File: config.mk
export PLATFORM = ihp-sg13g2
export DESIGN_NAME = mtimer_flat
export DESIGN_NICKNAME = d
export VERILOG_FILES = /design/src/rtl/mtimer_if.sv /design/src/rtl/mtimer.sv /design/src/flat_wrapper.sv
export SDC_FILE = /design/constraint.sdc
export NUM_CORES = 1
export LEC_CHECK = 0
export ABC_AREA = 1
export CORE_MARGIN = 25
export CORE_UTILIZATION = 35
export DETAILED_ROUTE_END_ITERATION = 8
export DONT_BUFFER_PORTS = 1
export GPL_ROUTABILITY_DRIVEN = 0
export PLACE_DENSITY = 0.6
export SLEW_MARGIN = 20
export SYNTH_ARGS = -nofsm -noshare
export SYNTH_HDL_FRONTEND = slang
export SYNTH_SLANG_ARGS = --single-unit
File: constraint.sdc
create_clock -name clk_i -period 3 [get_ports clk_i]
set_input_delay 0.75 -clock clk_i [delete_from_list [all_inputs] [get_ports clk_i]]
set_output_delay 0.75 -clock clk_i [all_outputs]
set_load 0.01 [all_outputs]
File: src/rtl/mtimer_if.sv
// Peripheral-bus bundle for the machine timer.
// master drives cs/we/addr_i/mask/wdata_i and receives rdata_o;
// slave is the timer side.
//   cs      - chip select from the address decode
//   we      - write strobe, qualified by cs
//   addr_i  - byte address, [4:2] selects the register
//   mask    - byte enables for writes
//   wdata_i - write data
//   rdata_o - combinational read data (0 when not selected)
interface mtimer_if #(
   parameter int DW    = 32,
   parameter int ADDRW = 5
);
   logic             cs;
   logic             we;
   logic [ADDRW-1:0] addr_i;
   logic [3:0]       mask;
   logic [DW-1:0]    wdata_i;
   logic [DW-1:0]    rdata_o;

   modport master (output cs, we, addr_i, mask, wdata_i, input rdata_o);
   modport slave  (input cs, we, addr_i, mask, wdata_i, output rdata_o);
endinterface

File: src/rtl/mtimer.sv
// Memory-mapped machine timer: 64-bit mtime behind a programmable
// prescaler, compared against 64-bit mtimecmp to drive a level interrupt.
// Ports:
//   clk_i  - clock
//   rst_i  - asynchronous active-low reset
//   bus    - peripheral bus (mtimer_if.slave)
//   t_intr - registered timer interrupt level
// Register map (word offsets): 0x00 MTIME_LO, 0x04 MTIME_HI,
// 0x08 MTIMECMP_LO, 0x0C MTIMECMP_HI, 0x10 CTRL {PRESC[8+:PRESC_W], EN[0]},
// 0x14 STATUS {t_intr}, 0x18/0x1C read as zero.
module mtimer #(
   parameter int DW      = 32,
   parameter int PRESC_W = 16,
   parameter int ADDRW   = 5
) (
   input  logic    clk_i,
   input  logic    rst_i,
   mtimer_if.slave bus,
   output logic    t_intr
);
   localparam logic [2:0] A_MTIME_LO = 3'd0;
   localparam logic [2:0] A_MTIME_HI = 3'd1;
   localparam logic [2:0] A_CMP_LO   = 3'd2;
   localparam logic [2:0] A_CMP_HI   = 3'd3;
   localparam logic [2:0] A_CTRL     = 3'd4;
   localparam logic [2:0] A_STATUS   = 3'd5;

   logic [63:0]        r_mtime;
   logic [63:0]        r_mtimecmp;
   logic               r_en;
   logic [PRESC_W-1:0] r_presc;
   logic [PRESC_W-1:0] r_presc_cnt;
   logic               r_intr;

   logic [2:0]         w_sel;
   logic               w_wr;
   logic               w_tick;
   logic               w_wr_mtime;
   logic [DW-1:0]      w_ctrl;
   logic [DW-1:0]      w_ctrl_wr;
   logic [DW-1:0]      w_rdata;
   logic [63:0]        w_mtime_wr;
   logic               w_unused;

   // Byte-lane write merge: enabled lanes take the new data, others hold.
   function automatic logic [DW-1:0] f_merge(input logic [DW-1:0] old_v,
                                             input logic [DW-1:0] new_v,
                                             input logic [3:0]    lanes);
      logic [DW-1:0] res;
      res = old_v;
      for (int i = 0; i < 4; i++) begin
         if (lanes[i]) res[8*i +: 8] = new_v[8*i +: 8];
      end
      return res;
   endfunction

   assign w_sel      = bus.addr_i[4:2];
   assign w_wr       = bus.cs && bus.we;
   assign w_tick     = r_en && (r_presc_cnt == r_presc);
   assign w_wr_mtime = w_wr && ((w_sel == A_MTIME_LO) || (w_sel == A_MTIME_HI));
   assign w_ctrl_wr  = f_merge(w_ctrl, bus.wdata_i, bus.mask);
   assign w_unused   = &{1'b0, bus.addr_i[1:0], w_ctrl_wr};
   assign t_intr     = r_intr;
   assign bus.rdata_o = w_rdata;

   always_comb begin
      w_ctrl                = '0;
      w_ctrl[0]             = r_en;
      w_ctrl[8 +: PRESC_W]  = r_presc;
   end

   // Full 64-bit image of mtime after a software write; a write in a tick
   // cycle replaces the increment rather than combining with it.
   always_comb begin
      w_mtime_wr = r_mtime;
      if (w_sel == A_MTIME_HI)
         w_mtime_wr = {f_merge(r_mtime[63:32], bus.wdata_i, bus.mask), r_mtime[31:0]};
      else
         w_mtime_wr = {r_mtime[63:32], f_merge(r_mtime[31:0], bus.wdata_i, bus.mask)};
   end

   always_comb begin
      w_rdata = '0;
      if (bus.cs) begin
         case (w_sel)
            A_MTIME_LO: w_rdata = r_mtime[31:0];
            A_MTIME_HI: w_rdata = r_mtime[63:32];
            A_CMP_LO:   w_rdata = r_mtimecmp[31:0];
            A_CMP_HI:   w_rdata = r_mtimecmp[63:32];
            A_CTRL:     w_rdata = w_ctrl;
            A_STATUS:   w_rdata = {{(DW-1){1'b0}}, r_intr};
            default:    w_rdata = '0;
         endcase
      end
   end

   always_ff @(posedge clk_i or negedge rst_i) begin
      if (!rst_i) begin
         r_mtime     <= '0;
         r_mtimecmp  <= '1;
         r_en        <= 1'b0;
         r_presc     <= '0;
         r_presc_cnt <= '0;
         r_intr      <= 1'b0;
      end else begin
         r_intr <= r_en && (r_mtime >= r_mtimecmp);

         if (r_en) r_presc_cnt <= w_tick ? '0 : r_presc_cnt + PRESC_W'(1);

         if (w_wr_mtime)  r_mtime <= w_mtime_wr;
         else if (w_tick) r_mtime <= r_mtime + 64'd1;

         if (w_wr && (w_sel == A_CMP_LO))
            r_mtimecmp[31:0] <= f_merge(r_mtimecmp[31:0], bus.wdata_i, bus.mask);
         if (w_wr && (w_sel == A_CMP_HI))
            r_mtimecmp[63:32] <= f_merge(r_mtimecmp[63:32], bus.wdata_i, bus.mask);

         // CTRL write restarts the prescale period, overriding the count update.
         if (w_wr && (w_sel == A_CTRL)) begin
            r_en        <= w_ctrl_wr[0];
            r_presc     <= w_ctrl_wr[8 +: PRESC_W];
            r_presc_cnt <= '0;
         end
      end
   end
endmodule

File: src/flat_wrapper.sv
// flat-port wrapper written by rule: the top's interface ports become plain ports
module mtimer_flat 
#(
   parameter int DW      = 32,
   parameter int PRESC_W = 16,
   parameter int ADDRW   = 5
)
  (clk_i, rst_i, t_intr, bus_cs, bus_we, bus_addr_i, bus_mask, bus_wdata_i, bus_rdata_o);
  mtimer_if #(.DW(DW), .ADDRW(ADDRW)) bus_i ();
  input  logic clk_i;
  input  logic rst_i;
  output logic t_intr;
  input wire logic [$bits(bus_i.cs)-1:0] bus_cs;
  input wire logic [$bits(bus_i.we)-1:0] bus_we;
  input wire logic [$bits(bus_i.addr_i)-1:0] bus_addr_i;
  input wire logic [$bits(bus_i.mask)-1:0] bus_mask;
  input wire logic [$bits(bus_i.wdata_i)-1:0] bus_wdata_i;
  output wire logic [$bits(bus_i.rdata_o)-1:0] bus_rdata_o;
  assign bus_i.cs = bus_cs;
  assign bus_i.we = bus_we;
  assign bus_i.addr_i = bus_addr_i;
  assign bus_i.mask = bus_mask;
  assign bus_i.wdata_i = bus_wdata_i;
  assign bus_rdata_o = bus_i.rdata_o;
  mtimer #(.DW(DW), .PRESC_W(PRESC_W), .ADDRW(ADDRW)) u_core (.clk_i(clk_i), .rst_i(rst_i), .bus(bus_i), .t_intr(t_intr));
endmodule
==> flow_metrics.tcl, run 1 <==
set metrics [dict create \
    fin_util_pct 39.98 \
    grt_pass1_vias 10140 \
    synth-compound-area-share_pct 22.12 \
    synth_comb_area_leader "simple AND/OR/NAND/NOR gates" \
    nFillCells 3311 \
    synth.distinct_cells 31 \
    r2r_cells 26 \
    holdPathEnd "u_core.r_mtimecmp[5]$_DFFE_PN1P_" \
    num_rows 60 \
    drive_gt1_share_pct 7.342 \
    synthMuxAreaShare_pct 0.5904 \
    cp-start-kind "register" \
    instances_no_fill 1539 \
    ys.flop_type "dfrbpq_1" \
    hold_class "reg -> reg" \
    ant_nets 0 \
    clkSinkCount 162 \
    endpoint_kind "register" \
    worstHoldStart "u_core.r_mtimecmp[5]$_DFFE_PN1P_" \
    fin_area_sq_mm 0.02076 \
    clock_tree.root_cell "buf_8" \
    place_area_sq_mm 0.01886 \
    path_class "reg -> reg" \
    core-area_sq_mm 0.05193 \
    avgViaCountPerCell 6.878 \
    powerDensity_mw_per_mm2 363.7 \
    dr_total_vias 10590 \
    ys_ff_latch 162 \
    wl_per_cell_um 31.43 \
    period_share_pct 103.4 \
    synth_fp_nets 1455 \
    worstPathArrival_ps 3360 \
    rsz0062_at_grt "true" \
    drtIter0Drc 700 \
    r2r-end "u_core.r_mtime[60]$_DFFE_PN0P_" \
    fin_ws_ps -103.1 \
    syn_inst 1410 \
    postCtsHoldBufs 0 \
    fin_hold_ws_ps 288.8 \
    htree_levels 5 \
    yosys.area_share.simple_pct 24.29 \
    dr.pass1.iters 5 \
    dp_slack_ps -150.5 \
    hold_violations 0 \
    fp.dieArea_sq_mm 0.07815 \
    io_pins 78 \
    fmax_mhz 322.3 \
    timing.final.crit_period_ps 3103 \
    grt_usage_pct 8.053 \
    cts_max_path_buffers 3 \
    io_buffers 0 \
    leakagePower_nw 2048 \
    slew_violations 0 \
    tightest_slew_ps 442.9 \
    whs_path_depth 2 \
    cts_buffers 49 \
    synth.area.top_cells "dfrbpq_1 (43%), nand2_1 (9.5%), a22oi_1 (6.8%), a21oi_1 (6.7%), o21ai_1 (6.7%)" \
    peakVddDrop_v 0.008733 \
    finalPower_mw 7.552 \
    area_growth_pct 12.57 \
    yosys.area_share.xor_xnor_pct 1.181 \
    avgSynthCellArea_sq_um 13.08 \
    setup_viol 15 \
    synth_top_area_share_pct 43.04 \
    grt_pass1_wl_um 71960 \
    slew_headroom_pct 82.34 \
    clkLatencyLatePin_ps 390 \
    cp_max_fo 3 \
    diodes 0 \
    drc 0 \
    clk_pin_slew_ps 30 \
    start_util_pct 35.52 \
    drt-total-wl_um 48360 \
    grt-ovfl-total 0 \
    r2r-start "u_core.r_mtime[2]$_DFFE_PN0P_" \
    post-place-cells 1465 \
    antenna_found_initial 0 \
    drv_cap 0 \
    violations "fanout limit, setup timing" \
    r2r_slack_ps -100 \
    taps 0 \
    grt_max_degree 163 \
    die_y_um 279.6 \
    fin_setup_tns_ps -893.9 \
    status "finished, violations left" \
    required_ps 3260 \
    drv_fanout 1 \
    fin_nets 1584 \
    yosysSeqAreaShare_pct 43.04 \
    die_w_um 279.6 \
    syn_area_sq_mm 0.01844 \
    hpwlAfterDp_um 36400 \
    yosysTopAreaCell "dfrbpq_1" \
    skew_ps 17.30 \
    cts_tree "done" \
    yosys_warnings 1 \
]
==> sequential cells by signal, summed over array words and instances, names as in the netlist <==
register,cells
u_core.r_mtimecmp,64
u_core.t_intr,1
u_core.r_mtime,64
u_core.r_presc,16
u_core.r_en,1
u_core.r_presc_cnt,16
==> critical path, stage by stage, from the launching register on <==
cell and delay, ps:
dfrbpq_1 180, nand3_1 130, nor3_2 120, nand4_1 110
buf_2 110, nor3_2 110, nand4_1 110, buf_2 120
nor3_2 180, nand4_1 150, buf_2 120, nor3_2 90
nand4_1 120, buf_4 110, nor3_2 130, nand4_1 110
buf_2 120, nor3_2 110, buf_1 110, nand2_2 70
nor2b_2 90, nand2_2 80, nor2b_2 110, nand3_1 90
nand2_1 50, nand3_1 70, a21oi_1 70
==> where the power goes <==
| part | switching (mW) | internal [mW] |
|---|---|---|
| registers | 0.341 | 3.57 |
| clock network | 0.769 | 1.58 |
| logic | 0.794 | 0.494 |
==> timing repair <==
| item | in CTS | in global routing |
|---|---|---|
| pin swaps | 10 | 19 |
| gates resized for setup | 15 | 27 |
| setup buffers | 11 | 18 |
| endpoints found under the setup margin | 16 | 27 |
==> how the worst max path moves through the flow <==
stage,startpoint,to,slack [ps],cells after the start
finish,u_core.r_mtime[2]$_DFFE_PN0P_,u_core.r_mtime[60]$_DFFE_PN0P_,-100,26
CTS,u_core.r_mtime[2]$_DFFE_PN0P_,u_core.r_mtime[58]$_DFFE_PN0P_,-80,23
global placement,u_core.r_mtime[2]$_DFFE_PN0P_,u_core.r_mtime[58]$_DFFE_PN0P_,-140,21
global route,u_core.r_mtime[2]$_DFFE_PN0P_,u_core.r_mtime[60]$_DFFE_PN0P_,-370,26
floorplan,u_core.r_mtime[1]$_DFFE_PN0P_,u_core.r_mtime[63]$_DFFE_PN0P_,10,21
detailed placement,u_core.r_mtime[2]$_DFFE_PN0P_,u_core.r_mtime[58]$_DFFE_PN0P_,-150,21
==> layer usage <==
layer   vias up  GRT usage [%]  routed length (um)
Metal5        -              0                   9
Metal4        4        0.02213                1871
Metal3      341          13.53               22510
Metal2     5030          19.18               23980
Metal1     5211              -                   -
==> cell usage in the layout (no fill, tap or decap) <==
cell type / instances
nor2_2: 5
nand2_1: 232
nor3_1: 40
a21o_1: 8
xor2_1: 7
nand3_1: 76
inv_4: 1
nand4_1: 23
inv_1: 194
a21oi_2: 1
a22oi_1: 115
buf_16: 16
nand3b_1: 6
dfrbpq_1: 162
buf_4: 2
nor2_1: 100
and3_1: 1
buf_8: 41
a21oi_1: 135
buf_2: 23
nand2b_2: 1
mux2_1: 6
nand2_2: 11
nor4_1: 8
nor2b_2: 2
nor2b_1: 12
nand2b_1: 18
a221oi_1: 18
and4_1: 1
o21ai_1: 136
or4_1: 1
nor3_2: 8
buf_1: 118
xnor2_1: 8
and2_1: 1
inv_2: 2
==> area by class of cell <==
type,instances,area [sq um],area share [%]
clock buffers,49,1504,7.245
clock inverters,2,10.89,0.05243
inverters,195,1071,5.156
multi-input cells,980,8958,43.14
flip-flops and latches,162,7936,38.22
repair buffers,151,1283,6.178
==> cells in the mapped netlist, drive strengths merged, types with 6 or more instances <==
library cell,instances
o21ai,136
nand2b,19
nor3,48
nand3b,6
inv,195
mux2,6
a21o,8
xnor2,8
nand2,243
a21oi,136
a221oi,18
a22oi,115
nand3,76
nor2b,14
nand4,23
dfrbpq,162
buf,73
xor2,7
nor2,105
nor4,8
==> kinds of logic (layout without fill, tap and decap cells) <==
group	after synthesis	count (layout)
xor+xnor	15	15
mux	6	6
buf+inv	268	397
flops	162	162
compound gates	413	413
simple gates	546	546
Note: power is estimated with default switching activity, not from simulation.
==> run 2: changes to the inputs <==
ABC_AREA = 0   (was 1)
CORE_UTILIZATION = 45   (was 35)
PLACE_DENSITY = 0.71   (was 0.6)
==> run 2 against run 1 <==
The flow finishes with violations (fanout limit). Count of clock-buffer cells in the layout did not move. Critical endpoint is now u_core.r_mtime[35]$_DFFE_PN0P_. Largest power group unchanged. Critical path depth shrank 19. Combinational power is 41% lower. Clock skew about the same. Register-to-register slack improved by 550 ps.
==> flow_metrics.tcl, run 2 <==
set metrics [dict create \
    status "finished, violations left" \
    violations "fanout limit" \
    worst_path_max_delay_cell "nand4_1" \
    top_layer_used "Metal5" \
    crit_top_cell "nand4_1" \
    dr.pass1.iters 5 \
    crit_path_max_incr_delay_ps 650 \
    worstPathArrival_ps 2800 \
    antenna_found_initial 0 \
    cp_max_fo 7 \
    drv_fanout 1 \
    endpoint_kind "register" \
    required_ps 3250 \
    core-area_sq_mm 0.04391 \
    hold_class "reg -> reg" \
    wl_metal3_um 21530 \
    taps 0 \
    die_w_um 262.1 \
    yosysMostFrequentCell "o21ai_1" \
    mostFrequentLayoutCell "o21ai_1" \
    powerDensity_mw_per_mm2 322.2 \
    drtIter0Drc 713 \
    grt_usage_pct 9.095 \
    syn_inst 1398 \
    wl_metal4_um 2300 \
    cp-start-kind "register" \
    finalPower_mw 6.724 \
    ant_nets 0 \
    synth_fp_nets 1443 \
    slew_headroom_pct 73.40 \
    clock_tree.root_cell "buf_8" \
    synth_commonest_cells "o21ai_1 (173), dfrbpq_1 (162), nor2_1 (156), a21oi_1 (111), nand2_1 (111)" \
    fp.dieArea_sq_mm 0.06867 \
    r2r_cells 7 \
    clkLatencyLatePin_ps 380 \
    die_y_um 262.1 \
    wl_per_cell_um 34.31 \
    cts_setup_buffers 0 \
    skew_ps 17.04 \
    synth-compound-area-share_pct 19.71 \
    drive_gt1_share_pct 4.693 \
    drt-total-wl_um 47520 \
    fin_nets 1430 \
    path_cells "nand3_1, nor3_1, nand4_1, nor2_1, nand4_1, a21o_1, a22oi_1" \
    whs_path_depth 2 \
    grt_max_degree 163 \
    cts_buffers 49 \
    num_rows 55 \
    drv_cap 0 \
    timing.final.crit_period_ps 2549 \
    cts_resized 0 \
    synth_top_area_share_pct 39.23 \
    dr_total_vias 10180 \
    syn_area_sq_mm 0.02023 \
    fin_setup_tns_ps 0 \
    tightest_slew_ps 667.0 \
    fin_ws_ps 451.3 \
    hold_violations 0 \
    synth_comb_area_leader "simple AND/OR/NAND/NOR gates" \
    fmax_mhz 392.4 \
    synth.distinct_cells 41 \
    cts_max_path_buffers 3 \
    synth.area.top_cells "dfrbpq_1 (39%), o21ai_1 (7.8%), nor2_1 (5.6%), a21oi_1 (5.0%), nand2_1 (4.0%)" \
    reg_top3 "u_core.r_mtime: 64 flops, u_core.r_mtimecmp: 64 flops" \
    period_share_pct 84.96 \
    htree_levels 5 \
    io_pins 78 \
    grt-ovfl-total 0 \
    peakVddDrop_v 0.009117 \
    diodes 0 \
    path_class "reg -> reg" \
    clkSinkCount 162 \
    setup_viol 0 \
    ys_ff_latch 162 \
    leakagePower_nw 1545 \
    avgViaCountPerCell 7.349 \
    avgSynthCellArea_sq_um 14.47 \
    ys.flop_type "dfrbpq_1" \
    clk_pin_slew_ps 30 \
    yosys_warnings 1 \
    grt_pass1_wl_um 72480 \
    slew_violations 0 \
    hpwlAfterDp_um 35590 \
    yosysTopAreaCell "dfrbpq_1" \
    yosys.area_share.simple_pct 22.01 \
    yosys.area_share.xor_xnor_pct 4.305 \
    rsz0062_at_grt "false" \
    postCtsHoldBufs 0 \
    synthMuxAreaShare_pct 5.605 \
    drc 0 \
    yosysSeqAreaShare_pct 39.23 \
    metal2Wirelength_um 23580 \
    cts_tree "done" \
    dp_slack_ps 462.5 \
    start_util_pct 46.08 \
    final_cell_mix "o21ai_1 (173), dfrbpq_1 (162), nor2_1 (156)" \
    nFillCells 2583 \
    area_growth_pct 3.147 \
    io_buffers 0 \
    grt_pass1_vias 9876 \
]
-- run 2: changes by cell type in the layout (fill, tap and decap cells not counted), sizes merged, moves of 36 or more --
cell	change
buf	-70
inv	-125
a22oi	-48
nand3	-36
nor2	+52
o21ai	+37
and2	+37
nand2	-131
-- run 2: worst max-delay path: cells and delay by family, from the launching register on --
kind | cells | cell delay (ps)
simple gates | 5 | 1910
flops | 1 | 260
compound gates | 2 | 260
-- run 2: cell families after synthesis --
kind of cell	after synthesis
multiplexers	46
flip-flops	162
AND/OR/NAND/NOR	514
buffers and inverters	215
XOR/XNOR	60
AO/OA/AOI/OAI	401
-- run 2: area by class of cell --
cell class	instances	area (sq um)	area share [%]
clock buffer	49	1504	7.207
clock inverter	2	10.89	0.05216
inverter	70	382.8	1.834
multi-input combinational	1021	10450	50.06
sequential	162	7936	38.02
timing repair buffer	81	589.7	2.825
-- run 2: routing by layer --
layer,track usage [%],vias to the layer above
Metal3,14.56,372
Metal2,22.24,4817
Metal4,0.3201,4
Metal1,-,4986
Metal5,0.06520,-
-- run 2: report_power, final --
group | internal, mW | total, mW | switching, mW
Combinational | 0.362 | 0.758 | 0.396
Sequential | 3.33 | 3.62 | 0.290
Clock | 1.58 | 2.35 | 0.763
Total | 5.27 | 6.72 | 1.45
-- run 2: final timing paths --
check	endpoint	slack, ps	start
setup / recovery	u_core.r_mtime[35]$_DFFE_PN0P_	450	u_core.r_mtime[0]$_DFFE_PN0P_
hold / removal	u_core.r_mtimecmp[55]$_DFFE_PN1P_	310	u_core.r_mtimecmp[55]$_DFFE_PN1P_
setup reg to reg	u_core.r_mtime[35]$_DFFE_PN0P_	450	u_core.r_mtime[0]$_DFFE_PN0P_
hold reg to reg	u_core.r_mtimecmp[55]$_DFFE_PN1P_	310	u_core.r_mtimecmp[55]$_DFFE_PN1P_
max in group asynchronous	u_core.r_mtimecmp[57]$_DFFE_PN1P_	2250	rst_i
min in group asynchronous	u_core.r_presc[2]$_DFFE_PN0P_	520	rst_i
-- run 2: stage by stage --
step                      cells  cell area (sq um)  hold WS, ps  utilization [%]
after floorplan            1398              20230        272.9                -
after global placement     1334              19360        285.1            44.08
after detailed placement   1334              19360        297.1            44.08
after CTS                  1385              20870        305.7            47.53
after global routing       1385              20870        327.7            47.53
final                      1385              20870        305.4            47.53
